--- src/rtl/axi_lite_regbank.sv ---
// AXI4-Lite slave register bank.
// Write path: independent AW/W holding registers feeding a W_IDLE/W_COMMIT/W_RESP FSM.
// Read path: R_IDLE/R_RESP FSM. Each read response is registered on the AR handshake edge.
// RO registers return the live status_in slice. Their storage keeps RESET_VAL.
module axi_lite_regbank #(
    parameter int unsigned          DATA_W       = 32,
    parameter int unsigned          REG_NUM      = 8,
    parameter int unsigned          ADDR_W       = 32,
    parameter logic [REG_NUM-1:0]   RO_MASK      = '0,
    parameter logic [DATA_W-1:0]    RESET_VAL    = '0,
    parameter logic [DATA_W-1:0]    INVALID_DATA = DATA_W'(32'hDEAD_BEEF)
) (
    input  logic                        clk,
    input  logic                        rst,
    input  logic [ADDR_W-1:0]           awaddr,
    input  logic                        awvalid,
    output logic                        awready,
    input  logic [DATA_W-1:0]           wdata,
    input  logic [DATA_W/8-1:0]         wstrb,
    input  logic                        wvalid,
    output logic                        wready,
    output logic [1:0]                  bresp,
    output logic                        bvalid,
    input  logic                        bready,
    input  logic [ADDR_W-1:0]           araddr,
    input  logic                        arvalid,
    output logic                        arready,
    output logic [DATA_W-1:0]           rdata,
    output logic [1:0]                  rresp,
    output logic                        rvalid,
    input  logic                        rready,
    output logic [REG_NUM*DATA_W-1:0]   reg_out,
    input  logic [REG_NUM*DATA_W-1:0]   status_in,
    output logic [REG_NUM-1:0]          wr_pulse
);

    localparam int unsigned STRB_W = DATA_W / 8;
    localparam int unsigned OFF_W  = $clog2(STRB_W);
    localparam int unsigned IDX_W  = ADDR_W - OFF_W;

    localparam logic [1:0] RESP_OKAY   = 2'b00;
    localparam logic [1:0] RESP_SLVERR = 2'b10;

    typedef enum logic [1:0] {W_IDLE, W_COMMIT, W_RESP} w_state_t;
    typedef enum logic       {R_IDLE, R_RESP}           r_state_t;

    w_state_t w_state, w_next;
    r_state_t r_state, r_next;

    logic [DATA_W-1:0] regs [REG_NUM];

    logic              ready_en;
    logic              aw_held, w_held;
    logic [IDX_W-1:0]  aw_idx_q;
    logic [DATA_W-1:0] w_data_q;
    logic [STRB_W-1:0] w_strb_q;

    logic              aw_hs, w_hs, ar_hs, b_hs, r_hs, commit;
    logic [IDX_W-1:0]  ar_idx;
    logic [REG_NUM-1:0] aw_sel, ar_sel;
    logic              aw_ok;
    logic [DATA_W-1:0] rd_value;
    logic [1:0]        rd_resp;
    logic              unused_bits;

    // Byte-offset bits are ignored by design.
    // status_in slices of RW registers are never read.
    assign unused_bits = ^{awaddr[OFF_W-1:0], araddr[OFF_W-1:0], status_in};

    assign ar_idx = araddr[ADDR_W-1:OFF_W];
    assign aw_hs  = awvalid && awready;
    assign w_hs   = wvalid && wready;
    assign ar_hs  = arvalid && arready;
    assign b_hs   = bvalid && bready;
    assign r_hs   = rvalid && rready;
    assign aw_ok  = |(aw_sel & ~RO_MASK);

    // Ready outputs stay low through reset and rise on the first edge after it.
    always_ff @(posedge clk or posedge rst) begin
        if (rst) ready_en <= 1'b0;
        else     ready_en <= 1'b1;
    end

    // Address decode: one-hot select of the held write index and the live read index.
    always_comb begin
        aw_sel = '0;
        ar_sel = '0;
        for (int unsigned i = 0; i < REG_NUM; i++) begin
            aw_sel[i] = (aw_idx_q == IDX_W'(i));
            ar_sel[i] = (ar_idx == IDX_W'(i));
        end
    end

    // AW and W holding registers.
    // Each register is loaded on its own handshake and released on commit.
    always_ff @(posedge clk or posedge rst) begin
        if (rst) begin
            aw_held  <= 1'b0;
            aw_idx_q <= '0;
            w_held   <= 1'b0;
            w_data_q <= '0;
            w_strb_q <= '0;
        end else begin
            if (aw_hs) begin
                aw_held  <= 1'b1;
                aw_idx_q <= awaddr[ADDR_W-1:OFF_W];
            end else if (commit) begin
                aw_held  <= 1'b0;
            end
            if (w_hs) begin
                w_held   <= 1'b1;
                w_data_q <= wdata;
                w_strb_q <= wstrb;
            end else if (commit) begin
                w_held   <= 1'b0;
            end
        end
    end

    // Write FSM state register.
    always_ff @(posedge clk or posedge rst) begin
        if (rst) w_state <= W_IDLE;
        else     w_state <= w_next;
    end

    // Write FSM next state.
    // The second payload's handshake counts as held, so the FSM enters W_COMMIT on that same edge.
    always_comb begin
        w_next = w_state;
        case (w_state)
            W_IDLE:   if ((aw_held || aw_hs) && (w_held || w_hs)) w_next = W_COMMIT;
            W_COMMIT: w_next = W_RESP;
            W_RESP:   if (b_hs) w_next = W_IDLE;
            default:  w_next = W_IDLE;
        endcase
    end

    // Write FSM outputs.
    always_comb begin
        commit  = (w_state == W_COMMIT);
        bvalid  = (w_state == W_RESP);
        awready = ready_en && !aw_held && !bvalid;
        wready  = ready_en && !w_held && !bvalid;
    end

    // Register storage, write response and per-register write strobe.
    // Only RW registers are ever written.
    always_ff @(posedge clk or posedge rst) begin
        if (rst) begin
            for (int unsigned i = 0; i < REG_NUM; i++) regs[i] <= RESET_VAL;
            bresp    <= RESP_OKAY;
            wr_pulse <= '0;
        end else begin
            wr_pulse <= '0;
            if (commit) begin
                bresp    <= aw_ok ? RESP_OKAY : RESP_SLVERR;
                wr_pulse <= aw_sel & ~RO_MASK;
                for (int unsigned i = 0; i < REG_NUM; i++) begin
                    if (aw_sel[i] && !RO_MASK[i]) begin
                        for (int unsigned b = 0; b < STRB_W; b++) begin
                            if (w_strb_q[b]) regs[i][8*b +: 8] <= w_data_q[8*b +: 8];
                        end
                    end
                end
            end
        end
    end

    // Read data selection for the index presented on araddr.
    always_comb begin
        rd_value = INVALID_DATA;
        rd_resp  = RESP_SLVERR;
        for (int unsigned i = 0; i < REG_NUM; i++) begin
            if (ar_sel[i]) begin
                rd_resp  = RESP_OKAY;
                rd_value = RO_MASK[i] ? status_in[i*DATA_W +: DATA_W] : regs[i];
            end
        end
    end

    // Read FSM state register.
    always_ff @(posedge clk or posedge rst) begin
        if (rst) r_state <= R_IDLE;
        else     r_state <= r_next;
    end

    // Read FSM next state.
    always_comb begin
        r_next = r_state;
        if (r_state == R_IDLE) begin
            if (ar_hs) r_next = R_RESP;
        end else begin
            if (r_hs)  r_next = R_IDLE;
        end
    end

    // Read FSM outputs.
    always_comb begin
        arready = ready_en && (r_state == R_IDLE);
        rvalid  = (r_state == R_RESP);
    end

    // Read response capture on the AR handshake edge.
    always_ff @(posedge clk or posedge rst) begin
        if (rst) begin
            rdata <= '0;
            rresp <= RESP_OKAY;
        end else if (ar_hs) begin
            rdata <= rd_value;
            rresp <= rd_resp;
        end
    end

    // Flattened view of storage.
    always_comb begin
        reg_out = '0;
        for (int unsigned i = 0; i < REG_NUM; i++) reg_out[i*DATA_W +: DATA_W] = regs[i];
    end

endmodule

--- config.mk ---
export PLATFORM = ihp-sg13g2
export DESIGN_NAME = axi_lite_regbank
export DESIGN_NICKNAME = d
export VERILOG_FILES = /design/src/rtl/axi_lite_regbank.sv
export SDC_FILE = /design/constraint.sdc
export NUM_CORES = 1
export LEC_CHECK = 0
export ABC_AREA = 1
export BUFFER_PORTS_ARGS = -buffer_cell sg13g2_buf_2
export CAP_MARGIN = 20
export CORE_MARGIN = 25
export CORE_UTILIZATION = 56
export CTS_BUF_LIST = sg13g2_buf_8
export CTS_CLUSTER_SIZE = 6
export DETAILED_ROUTE_END_ITERATION = 12
export PLACE_DENSITY_LB_ADDON = 0.15
export SLEW_MARGIN = 20
export SYNTH_ARGS = -nofsm -noshare
export SYNTH_HDL_FRONTEND = slang
export SYNTH_SLANG_ARGS = --single-unit
export TNS_END_PERCENT = 10
--- constraint.sdc ---
create_clock -name clk -period 21.5 [get_ports clk]
set_input_delay 3.225 -clock clk [delete_from_list [all_inputs] [get_ports clk]]
set_output_delay 3.225 -clock clk [all_outputs]
set_load 0.01 [all_outputs]
Word level (Yosys, flattened, before mapping). Index checks and enable logic that the tools add are counted.

Register bits after elaboration: 372. Bits of input ports: 363. Output and inout port bits: 305. Logic and storage cells: 145.

Equal/unequal tests: 18. Muxes and demuxes: 27. Bitwise logic cells: 1. Reductions and logical operators: 55.

Operator list (count): $mux 32 (8); $eq 30x3->1 const B (8); $eq 30x2->1 const B (4); $reduce_and 3->1 (32); $eq 30x1->1 const B (2); $logic_not 30->1 (2); $mux 2 (11); $logic_and 1x1->1 (11); $mux 8 (1); $reduce_or 8->1 (1); $mux 1 (6); $pmux 2 s3 (1); $reduce_bool 2->1 (2); $logic_not 1->1 (3); $eq 2x1->1 const B (1); $eq 2x2->1 const B (1); $logic_not 2->1 (1); $logic_or 1x1->1 (2); $ne 2x1->1 const B (1); $ne 2x2->1 const B (1); $reduce_and 2->1 (1); $not 1->1 (1).

Logic depth before layout (Yosys ltp). Gate-level depths: netlist (run 1).

Depth after elaboration: 9. Gate-level depth with buffers: 16. Depth with buffers taken out: 13.

Worst setup path after synthesis (run 1). OpenSTA, ideal clock, no wires.

Kind: input to register. Start: input araddr[13]. End: register rdata[5]. Setup time: 121 ps. Arrival time: 4217 ps. Required time: 21379 ps. Setup slack: 17162 ps. Stages on the path: 15. Path buffers: 3. Path through: nor2_1 nor2b_2 nand2_2 nor3_2 buf_8 nand2_2 nor2b_2 buf_8 inv_4 buf_8 nor2b_1 nor2_1 nand2_1 nand2_1 a21oi_2.

Word-level cells in the longest chain between the ends: 9. Elaborated cells between the ends (all ways): 16. Classes of those cells: eq/ne: 7; mux: 8; reduce/logical: 1.

RTL lines: start: declaration (RTL line 25) `input logic [ADDR_W-1:0] araddr,`; $logic_not 30->1 (RTL line 90) `ar_sel[i] = (ar_idx == IDX_W'(i));`; $mux 32 (7 in series) (RTL line 174) `if (ar_sel[i]) begin`; $mux 32 (*) (RTL line 174); end signal: assignment (RTL line 209) `rdata <= rd_value;`; end: declaration (RTL line 28) `output logic [DATA_W-1:0] rdata,`.

Every way passes the cells marked *; elsewhere a longest branch is shown, timed or not. A chain may end at the register's enable or synchronous reset.

Worst setup path in the final report (run 1).
Start: input araddr[2]. End: register rdata[11].

The elaborated chain is that of the path after synthesis.

==> results of run 1 <==
-- cell type report --
cell class	count	share of cell area, %
sequential	370	48.7
multi-input combinational	1249	29.3
timing repair buffer	638	14.4
clock buffer	81	5.14
inverter	154	2.37
tie	3	0.0585
clock inverter	1	0.0195
-- report_power, final --
| group | switching [mW] | internal, mW | total (mW) |
|---|---|---|---|
| clock | 0.188 | 0.276 | 0.465 |
| combinational | 0.115 | 0.0528 | 0.168 |
| sequential | 0.0213 | 1.01 | 1.03 |
| total | 0.324 | 1.34 | 1.67 |
-- through the flow --
step	worst slack, ps	std cells	total power, mW
final	16330	2496	1.67
after global routing	16230	2496	1.71
after CTS	16400	2496	1.66
after detailed placement	16030	2414	1.21
after global placement	16040	2414	1.20
after floorplan	11840	1881	1.15
-- registers in the layout, summed over array words and instances (netlist names) --
signal	cells
rvalid	1
rresp	1
reg_out	256
w_data_q	32
w_held	1
wr_pulse	8
aw_idx_q	30
rdata	32
w_state	2
w_strb_q	4
aw_held	1
ready_en	1
bresp	1
-- cell usage in the layout (no fill, tap or decap) --
cell type and instances:
sg13g2_a21oi_1 141, sg13g2_a21oi_2 4, sg13g2_a221oi_1 7, sg13g2_a22oi_1 3, sg13g2_and2_1 12, sg13g2_buf_1 233, sg13g2_buf_2 405, sg13g2_buf_8 81
sg13g2_dfrbpq_1 370, sg13g2_inv_1 146, sg13g2_inv_2 3, sg13g2_inv_4 5, sg13g2_inv_8 1, sg13g2_mux2_1 31, sg13g2_nand2_1 430, sg13g2_nand2_2 41
sg13g2_nand2b_1 6, sg13g2_nand3_1 54, sg13g2_nand3b_1 7, sg13g2_nand4_1 18, sg13g2_nor2_1 155, sg13g2_nor2_2 18, sg13g2_nor2b_1 30, sg13g2_nor2b_2 3
sg13g2_nor3_1 7, sg13g2_nor3_2 7, sg13g2_nor4_1 2, sg13g2_nor4_2 2, sg13g2_o21ai_1 268, sg13g2_or2_1 1, sg13g2_or4_1 2, sg13g2_tiehi 1
sg13g2_tielo 2
-- worst max-delay path by stage --
stage | endpoint | depth (start not counted) | slack, ps
4_1_cts | rdata[11] | 12 | 16400
3_5_place_dp | rdata[11] | 12 | 16030
5_1_grt | rdata[10] | 12 | 16230
6_report | rdata[11] | 12 | 16330
2_1_floorplan | aw_held | 1 | 11840
3_3_place_gp | rdata[11] | 12 | 16040
-- per-layer routing --
layer | up-vias | share of wire [%]
Metal4 | 12 | 5.1
Metal3 | 500 | 48
Metal5 | - | 0.13
Metal1 | 7630 | -
Metal2 | 7259 | 47
-- worst reg2reg max path, stage by stage, from the launching register on --
cell and delay [ps]:
sg13g2_dfrbpq_1 190, sg13g2_inv_1 50, sg13g2_nor2_1 170, sg13g2_nor3_1 110
sg13g2_nand2_1 180, sg13g2_buf_1 200, sg13g2_buf_1 210, sg13g2_buf_1 260
sg13g2_buf_1 230, sg13g2_buf_1 200, sg13g2_nor2_1 60, sg13g2_a21oi_1 80
-- cell families (layout without fill, tap and decap cells) --
group	Yosys count	count (layout)
buf+inv	259	874
simple gates	795	795
compound gates	423	423
mux	31	31
flops	370	370
other cells	2	3
==> metrics.md, run 1 <==
| Metric | Value |
|---|---|
| Dominant combinational cell family by area after synthesis | simple AND/OR/NAND/NOR gates |
| Number of DRC markers after the initial detailed-route iteration | around 1.1k |
| Hold violation total from the final report | 0 |
| Worst setup SP type | primary input |
| Via total after detailed routing | around 15k |
| P per Cell Area | ~45 nW/um2 |
| Share of synthesized cell area in and, or, nand and nor gates | approximately a fifth |
| Proportion of netlist area held by the largest area contributor | a little under three fifths |
| Hold Path Class | flop to flop |
| Number of buffers created by CTS | 79 |
| Tightest Pin Transition | roughly 750 ps |
| PortBufs | a little over 400 |
| Placed Instance Area | approximately 35000 um2 |
| Metal4 wire length | between 4000 and 5000 um |
| Clock insertion delay at the later pin of the skew report | ~330 ps |
| Headroom to the max-slew limit | 70.0% |
| Synth Flop Type | sg13g2_dfrbpq_1 |
| Overall Global Routing Usage | around an eighth |
| Routed Metal3 length | 41600 um |
| Worst flop-to-flop path startpoint | w_state[1] |
| Core Box Area | about 55000 um2 |
| Well tap count | 0 |
| Sum of buffers and inverters on the critical path | 5 |
| Path depth of the worst reg2reg path | 11 |
| Die area | 82600 um2 |
| Area occupied by multi-input gates | about 11000 um2 |
| GR Layer Usage Metal2 | 30.6% |
| Initial antenna violation count | 0 |
| Syn avg cell area | 16.8 um2 |
| Boundary Pins | around 670 |
| Most frequent CP cell | sg13g2_nand2_1 |
| Run status | finished, violations left |
| Worst hold endpoint | w_data_q[15] |
| Clock period minus final worst setup slack | just over 5000 ps |
| Post-CTS Repair Setup Buffers | 0 |
| Maximum fanout along the worst path | 8 |
| Antenna fix cells | 0 |
| Critical register-to-register path endpoint | w_data_q[13] |
| Fraction of layout instances using a drive strength above 1 | a little under a quarter |
| Sequential cell area | ~18000 um2 |
| Post-synthesis to final-layout area growth | 17.9% |
| Largest cells by area after synthesis | sg13g2_dfrbpq_1 (57%), sg13g2_nand2_1 (9.9%), sg13g2_o21ai_1 (7.7%) |
| Height of the die | 287 um |
| Total number of H-tree levels | 4 |
| Number of search-and-repair iterations in the first detailed-routing pass | 5 |
| Count of final setup violators | 0 |
| Worst slack on hold paths | a little under 300 ps |
| Endpoint required time on the critical path | roughly 22000 ps |
| Number of clock sinks | 370 |
| Multiplexer area fraction after synthesis | under 10% |
| Most used routing layer in global routing | Metal2 |
| Synth cell count leaders | sg13g2_nand2_1 (430), sg13g2_dfrbpq_1 (370), sg13g2_o21ai_1 (268) |
| Width of the die | 287 um |
| Global routing Metal3 resource utilization | 22.8% |
| Clock Tree Root | sg13g2_buf_8 |
| Crit path max-delay cell type | sg13g2_buf_1 |
| Sequential area share after synthesis | between 50% and 60% |
| Clock tree from TritonCTS | built |
| Drc violations | 0 |
| DR vias/cell | 6.17 |
| Cell depth of the worst hold path | 2 |
| Maximum number of pins on one net before global-route repair | 17 |
| Xor-xnor portion of the synthesized cell area | 0% |
| Placed wire-length estimate | just under 70000 um |
| Metal2 wire length | between 40000 and 50000 um |
| Max-fanout violation count | 1 |
| Hold_buf cts | 0 |
| Number of rows created at floorplan | 62 |
| Fmax achieved | around 190 MHz |
| Post-synthesis compound-gate area fraction | roughly 12% |
| Max-Cap Viols | 0 |
| DR WL/cell | roughly 35 um |
| Worst ir drop on vdd | around 1.8 mV |
| Static leakage | ~1400 nW |
| Accumulated negative setup slack | 0 ps |
| Period utilisation layout | 24.1% |
| Hold path startpoint | w_data_q[15] |
| Nature of the critical path endpoint | flop |
| Post-synthesis register bit count | 370 |
| Post-synth design cell area | ~32000 um2 |
| Residual overflow from global routing | 0 |
| Synth warn | 1 |
| Max Root-Sink Buffers | 3 |
| Global placer's final weighted congestion | around 0.58 |
| Clock transition at the registers of the reported paths | about 30 ps |
| Delay of the slowest critical-path stage | around 350 ps |
| Fill cells | about 2.8k |
| Net count of the finished layout | around 2.9k |
| Worst path cell trace | buf_2, inv_1, nor2_1, buf_1, nand2_2, inv_4, buf_1, a21oi_1, nand2_1, nand2_1, nand2_1, a21oi_1 |
| Metal4 global-route usage | 0.876% |
| Worst reg2reg setup slack | around 20000 ps |
| Number of pins exceeding their max-slew limit in the final report | 0 |
| Post-Synthesis Cells | approximately 1.9k |
| Final core utilization | 67.1% |
| Post-CTS sizing | 0 |
| Cell taking the most area after synthesis | sg13g2_dfrbpq_1 |
| WP data arrival | between 5000 and 6000 ps |
| RSZ-0062 raised after global routing | no |
| Post-synth cell types | 34 |
| Largest delay contributor family on the critical path | buffers and inverters |
| Post-detailed-routing wire length | around 87000 um |
| Starting Density | between 50% and 60% |
| Most repeated cell in the gate-level netlist after synthesis | sg13g2_nand2_1 |
| Violated checks | max-fanout violations |
| Summed area of non-filler cells in the final layout | ~37000 um2 |
| Worst clock skew on the final layout | roughly 11 ps |
| Via count of the first global-routing pass | 15.2k |
| Crit Path Class | primary input to flop |
| Global-route wire length before repair | 122000 um |
| Critical path launch point | araddr[2] |
| Antenna-violating nets left | 0 |
Note: power is estimated with default switching activity, not from simulation.
==> inputs of run 2 (changes only) <==
--- a/config.mk
+++ b/config.mk
@@ -5,11 +5,11 @@
 export SDC_FILE = /design/constraint.sdc
 export NUM_CORES = 1
 export LEC_CHECK = 0
-export ABC_AREA = 1
+export ABC_AREA = 0
 export BUFFER_PORTS_ARGS = -buffer_cell sg13g2_buf_2
 export CAP_MARGIN = 20
 export CORE_MARGIN = 25
-export CORE_UTILIZATION = 56
+export CORE_UTILIZATION = 52
 export CTS_BUF_LIST = sg13g2_buf_8
 export CTS_CLUSTER_SIZE = 6
 export DETAILED_ROUTE_END_ITERATION = 12
==> constraint.sdc (replaced) <==
create_clock -name clk -period 5 [get_ports clk]
set_input_delay 0.75 -clock clk [delete_from_list [all_inputs] [get_ports clk]]
set_output_delay 0.75 -clock clk [all_outputs]
set_load 0.01 [all_outputs]
==> metrics.md, run 2 <==
| Metric | Value |
|---|---|
| Count of final setup violators | 0 (unchanged) |
| Max-Cap Viols | 0 (unchanged) |
| Synth Flop Type | sg13g2_dfrbpq_1 |
| Max-fanout violation count | 1 (unchanged) |
| Dominant combinational cell family by area after synthesis | multiplexers |
| Period utilisation layout | about half |
| Number of rows created at floorplan | 63 (+1.6%) |
| Clock insertion delay at the later pin of the skew report | 330 ps (about the same) |
| Maximum fanout along the worst path | 8 (unchanged) |
| Synth cell count leaders | sg13g2_dfrbpq_1 (370), sg13g2_mux2_1 (362), sg13g2_o21ai_1 (100) |
| Antenna fix cells | 0 (unchanged) |
| Post-synthesis register bit count | 370 (unchanged) |
| Multiplexer area fraction after synthesis | 21.8% (+20 points) |
| Worst path cell trace | nor4_1, nand3_1, or4_1, nor3_1, mux2_1 |
| Max Root-Sink Buffers | 3 (unchanged) |
| Maximum number of pins on one net before global-route repair | 17 (unchanged) |
| Post-synth cell types | 29 (-15%) |
| Well tap count | 0 (unchanged) |
| Fraction of layout instances using a drive strength above 1 | 25.8% (+3.0 points) |
| Leading cell types in the layout, fill and taps excluded | sg13g2_buf_2 (405), sg13g2_dfrbpq_1 (370), sg13g2_mux2_1 (362) |
| Global placer's final weighted congestion | 0.599 (+3.3%) |
| Synth warn | 1 (unchanged) |
| Hold_buf cts | 0 (unchanged) |
| Critical register-to-register path endpoint | reg_out[234] |
| DR vias/cell | 6.39 (+3.5%) |
| Accumulated negative setup slack | 0 ps (unchanged) |
| Post-CTS sizing | 0 (unchanged) |
| Worst ir drop on vdd | 3.26 mV (+81%) |
| Placed wire-length estimate | 63200 um (-9.0%) |
| Total number of H-tree levels | 4 (unchanged) |
| Post-synthesis to final-layout area growth | 18.5% |
| Via count of the first global-routing pass | 13.1k (-14%) |
| Share of synthesized cell area in and, or, nand and nor gates | 6.38% (-14 points) |
| PortBufs | 405 (unchanged) |
| Syn avg cell area | 22.1 um2 (+32%) |
| Headroom to the max-slew limit | 56.6% (-13 points) |
| Antenna-violating nets left | 0 (unchanged) |
| Hold path startpoint | rdata[17] |
| Run status | finished, violations left |
| Post-Synthesis Cells | 1380 (-27%) |
| Global-route wire length before repair | 112000 um (-8.3%) |
| Via total after detailed routing | 12.2k (-21%) |
| Worst clock skew on the final layout | 11.9 ps (+1.18 ps) |
| Post-synth design cell area | 30500 um2 (-3.3%) |
| RSZ-0062 raised after global routing | no |
| Number of clock sinks | 370 (unchanged) |
| Core Box Area | 57500 um2 (+3.7%) |
| Worst hold endpoint | rdata[17] |
| Drc violations | 0 (unchanged) |
| Proportion of netlist area held by the largest area contributor | 59.4% (+2.0 points) |
| Hold Path Class | flop to flop |
| Worst reg2reg setup slack | 2470 ps (-16960 ps) |
| Residual overflow from global routing | 0 (unchanged) |
| Number of flip-flops under the largest register name | 256 (unchanged) |
| DP Worst Slack | 2470 ps (-13560 ps) |
| Number of buffers created by CTS | 79 (unchanged) |
| Endpoint required time on the critical path | 5200 ps (-16510 ps) |
| Post-synthesis compound-gate area fraction | 7.47% (-4.9 points) |
| Setup WS post-layout | 2470 ps (-13850 ps) |
| Initial antenna violation count | 0 (unchanged) |
| Tightest Pin Transition | 1090 ps (+338 ps) |
| Most repeated cell in the gate-level netlist after synthesis | sg13g2_dfrbpq_1 |
| Clock Tree Root | sg13g2_buf_8 |
| Fmax achieved | ~400 MHz |
| WP data arrival | 2720 ps (-2660 ps) |
| Path depth of the worst reg2reg path | 5 (-6) |
| Most frequent standard cell in the layout excluding fill and tap cells | sg13g2_buf_2 |
| Clock tree from TritonCTS | built |
| Clock transition at the registers of the reported paths | 30 ps (about the same) |
| Number of search-and-repair iterations in the first detailed-routing pass | 5 (unchanged) |
| Delay of the slowest critical-path stage | 890 ps (+540 ps) |
| Worst flop-to-flop path startpoint | aw_idx_q[3] |
| Clock period minus final worst setup slack | between 2000 and 3000 ps |
| Post-detailed-routing wire length | 80300 um (-7.6%) |
| Xor-xnor portion of the synthesized cell area | 0% (unchanged) |
| Nature of the critical path endpoint | flop |
| Number of DRC markers after the initial detailed-route iteration | 529 (-50%) |
| Overall Global Routing Usage | 12.0% (-1.4 points) |
| P per Cell Area | 197 nW/um2 (+340%) |
| Starting Density | 53.1% (-3.8 points) |
| Height of the die | 292 um (+1.7%) |
| Crit Path Class | flop to flop |
| Hold violation total from the final report | 0 (unchanged) |
| Die area | 85400 um2 (+3.4%) |
| Largest cells by area after synthesis | sg13g2_dfrbpq_1 (59%), sg13g2_mux2_1 (22%), sg13g2_o21ai_1 (3.0%) |
| Number of pins exceeding their max-slew limit in the final report | 0 (unchanged) |
| DR WL/cell | 42.2 um (+21%) |
| Post-CTS Repair Setup Buffers | 0 (unchanged) |
| Crit path max-delay cell type | sg13g2_nor3_1 |
| Static leakage | 1580 nW (+17%) |
| Violated checks | max-fanout violations |
| Net count of the finished layout | 2266 (-21%) |
| Cell taking the most area after synthesis | sg13g2_dfrbpq_1 |
| Sequential area share after synthesis | 59.4% (+2.0 points) |
| Cell depth of the worst hold path | 2 (unchanged) |
| Width of the die | 292 um (+1.7%) |
| Boundary Pins | 668 (unchanged) |
| Worst setup SP type | flop |
run 2: cell types whose count changed in the layout (fill, tap and decap cells not counted), moves of 66 or more:
| cell | delta |
|---|---|
| sg13g2_mux2_1 | +331 |
| sg13g2_inv_1 | -89 |
| sg13g2_nor2_1 | -138 |
| sg13g2_nand2_1 | -366 |
| sg13g2_o21ai_1 | -168 |
| sg13g2_buf_1 | -66 |
run 2: layout make-up:
cell class,instances,area [um2]
tie,3,21.8
multi-input combinational,819,10900
clock buffer,81,1910
clock inverter,1,7.26
inverter,58,318
timing repair buffer,572,4890
fill,2823,21400
sequential,370,18100
run 2: power breakdown:
group | internal, mW | switching [mW] | total [mW]
registers | 4.36 | 0.144 | 4.51
logic | 0.279 | 0.347 | 0.627
clock network | 1.19 | 0.805 | 1.99
run 2: cell families (layout without fill, tap and decap cells):
family | after synthesis | in the layout
flops | 370 | 370
mux | 364 | 364
compound gates | 238 | 238
simple gates | 217 | 217
buf+inv | 189 | 712
other cells | 2 | 3
run 2: worst max-delay path by stage:
stage          cells past startpoint        start  slack, ps            to
6_report                           5  aw_idx_q[3]       2470  reg_out[234]
5_1_grt                            5  aw_idx_q[3]       2260  reg_out[235]
4_1_cts                            5  aw_idx_q[3]       2450  reg_out[234]
3_5_place_dp                       5  aw_idx_q[3]       2470  reg_out[235]
3_3_place_gp                       9    araddr[4]       2490      rdata[4]
2_1_floorplan                      1          rst        900       aw_held
run 2: per-layer routing:
| layer | vias to the layer above | global-route usage (%) | wire length, um |
|---|---|---|---|
| Metal3 | 186 | 21.5 | 40200 |
| Metal2 | 5816 | 26.8 | 38800 |
| Metal4 | 0 | 0.171 | 1310 |
| Metal1 | 6159 | - | - |
| Metal5 | - | 0 | 0 |
run 2: stage by stage:
| step | hold slack, ps | util [%] | instances | area (um2) | total power, mW |
|---|---|---|---|---|---|
| 6_report | 286 | 62.9 | 1904 | 36100 | 7.13 |
| 5_1_grt | 298 | 62.9 | 1904 | 36100 | 7.33 |
| 2_1_floorplan | 287 | - | 1381 | 30500 | 4.96 |
| 3_5_place_dp | 280 | 59.5 | 1822 | 34200 | 5.16 |
| 4_1_cts | 289 | 62.9 | 1904 | 36100 | 7.12 |
| 3_3_place_gp | 274 | 59.5 | 1822 | 34200 | 5.14 |
run 2: worst max-delay path: cells and delay by family (launching register included):
| kind | cells | cell delay [ps] |
|---|---|---|
| DFF | 1 | 180 |
| muxes | 1 | 320 |
| and+or+nand+nor | 4 | 1910 |
==> inputs of run 3 (changes only) <==
==> constraint.sdc (replaced) <==
create_clock -name clk -period 2.5 [get_ports clk]
set_input_delay 0.375 -clock clk [delete_from_list [all_inputs] [get_ports clk]]
set_output_delay 0.375 -clock clk [all_outputs]
set_load 0.01 [all_outputs]
==> metrics.md, run 3 (synthesis gave the netlist of run 2 again) <==
| Metric | Value |
|---|---|
| Period utilisation layout | 88.5% (+38 points) |
| Metal2 wire length | 39100 um (+0.70%) |
| Number of buffers created by CTS | 79 (unchanged) |
| Worst ir drop on vdd | 4.58 mV (+41%) |
| Height of the die | 292 um (unchanged) |
| Core Box Area | 57500 um2 (unchanged) |
| Clock period minus final worst setup slack | 2210 ps (-315 ps) |
| Residual overflow from global routing | 0 (unchanged) |
| WP data arrival | 2410 ps (-310 ps) |
| Die area | 85400 um2 (unchanged) |
| Number of search-and-repair iterations in the first detailed-routing pass | 4 (-1) |
| Antenna fix cells | 0 (unchanged) |
| Worst clock skew on the final layout | 9.77 ps (-2.09 ps) |
| RSZ-0062 raised after global routing | no |
| Hold violation total from the final report | 0 (unchanged) |
| Number of flip-flops under the largest register name | 256 (unchanged) |
| Max-fanout violation count | 1 (unchanged) |
| Run status | finished, violations left |
| Global placer's final weighted congestion | 0.606 (+1.2%) |
| Post-CTS Repair Setup Buffers | 0 (unchanged) |
| Tightest Pin Transition | 649 ps (-441 ps) |
| Nature of the critical path endpoint | flop |
| Final Power | 14.3 mW (+100%) |
| Max-Cap Viols | 0 (unchanged) |
| Most frequent standard cell in the layout excluding fill and tap cells | sg13g2_buf_2 |
| Clock Tree Root | sg13g2_buf_8 |
| Fraction of layout instances using a drive strength above 1 | 26.2% (+0.41 points) |
| Sequential cell area | 18100 um2 (unchanged) |
| Routed Metal3 length | 39700 um (-1.2%) |
| Post-CTS sizing | 0 (unchanged) |
| Clock insertion delay at the later pin of the skew report | 320 ps (about the same) |
| Via count of the first global-routing pass | 13.0k (-0.76%) |
| Width of the die | 292 um (unchanged) |
| Post-detailed-routing wire length | 80400 um (+0.15%) |
| Drc violations | 0 (unchanged) |
| Total number of H-tree levels | 4 (unchanged) |
| Area occupied by multi-input gates | 10900 um2 (unchanged) |
| Crit Path Class | flop to flop |
| Clock tree from TritonCTS | built |
| Global-route wire length before repair | 112000 um (+0.17%) |
| Metal4 wire length | 1590 um (+21%) |
| Leading cell types in the layout, fill and taps excluded | sg13g2_buf_2 (421), sg13g2_dfrbpq_1 (370), sg13g2_mux2_1 (362) |
| Endpoint required time on the critical path | 2700 ps (-2500 ps) |
| P per Cell Area | 391 nW/um2 (+98%) |
| Net count of the finished layout | 2309 (+1.9%) |
| Fill cells | 2780 (-1.5%) |
| PortBufs | 405 (unchanged) |
| Antenna-violating nets left | 0 (unchanged) |
| DP Worst Slack | 332 ps (-2140 ps) |
| Max Root-Sink Buffers | 3 (unchanged) |
| Initial antenna violation count | 0 (unchanged) |
| Violated checks | max-fanout violations |
| Number of rows created at floorplan | 63 (unchanged) |
| Clock transition at the registers of the reported paths | 30 ps (about the same) |
| Setup WS post-layout | 289 ps (-2180 ps) |
| Placed wire-length estimate | 63300 um (+0.20%) |
| Boundary Pins | 668 (unchanged) |
| DR WL/cell | 41.3 um (-2.1%) |
| Accumulated negative setup slack | 0 ps (unchanged) |
| Hold_buf cts | 0 (unchanged) |
| Well tap count | 0 (unchanged) |
| Number of DRC markers after the initial detailed-route iteration | 656 (+24%) |
| Worst setup SP type | flop |
| Starting Density | 53.1% (unchanged) |
| Fmax achieved | 452 MHz (+14%) |
| Count of final setup violators | 0 (unchanged) |
| Headroom to the max-slew limit | 74.1% (+18 points) |
| Maximum number of pins on one net before global-route repair | 17 (unchanged) |
| Via total after detailed routing | 12.3k (+0.90%) |
| Static leakage | 1570 nW (-0.81%) |
| Number of pins exceeding their max-slew limit in the final report | 0 (unchanged) |
| Overall Global Routing Usage | 12.0% (-0.020 points) |
| DR vias/cell | 6.30 (-1.3%) |
| Worst reg2reg setup slack | 290 ps (-2180 ps) |
| Post-synthesis to final-layout area growth | 19.7% |
| Hold Path Class | primary input to flop |
| Maximum fanout along the worst path | 8 (unchanged) |
| Number of clock sinks | 370 (unchanged) |
run 3: layout make-up:
cell class | count | share of cell area, %
Tie cell | 3 | 0.0596
Timing Repair Buffer | 615 | 14.4
Clock inverter | 1 | 0.0199
Clock buffer | 81 | 5.23
Sequential cell | 370 | 49.7
Inverter | 58 | 0.880
Multi-Input combinational cell | 819 | 29.8
run 3: power by group:
group	internal, mW	switching [mW]
clock network	2.38	1.62
logic	0.568	0.713
registers	8.72	0.273
total	11.7	2.60
run 3: per-layer routing:
metal,share of wire [%],global-route usage [%],up-vias
Metal1,-,-,6249
Metal2,49,27.0,5811
Metal3,49,21.2,209
Metal4,2.0,0.207,2
Metal5,0.052,0,-
run 3: critical path, stage by stage (launching register included):
cell	delay (ps)
sg13g2_dfrbpq_1	180
sg13g2_nor4_1	220
sg13g2_nand3_1	320
sg13g2_nor4_2	550
sg13g2_nand2_1	590
sg13g2_mux2_1	230
run 3: worst paths after layout:
| path | endpoint | cells past startpoint | startpoint |
|---|---|---|---|
| worst min-delay path | rvalid | 2 | rready |
| worst max-delay path | reg_out[47] | 5 | aw_idx_q[16] |
| max in group asynchronous | reg_out[90] | 5 | rst |
| worst max register to register | reg_out[47] | 5 | aw_idx_q[16] |
| worst min register to register | rresp[1] | 2 | rresp[1] |
| min in group asynchronous | w_data_q[17] | 3 | rst |
run 3: through the flow:
stage	hold slack [ps]	utilization, %	instance area (um2)	cells
3_5_place_dp	279	60.2	34600	1865
4_1_cts	163	63.5	36500	1947
6_report	192	63.5	36500	1947
5_1_grt	153	63.5	36500	1947
3_3_place_gp	272	60.2	34600	1865
2_1_floorplan	287	-	30500	1381
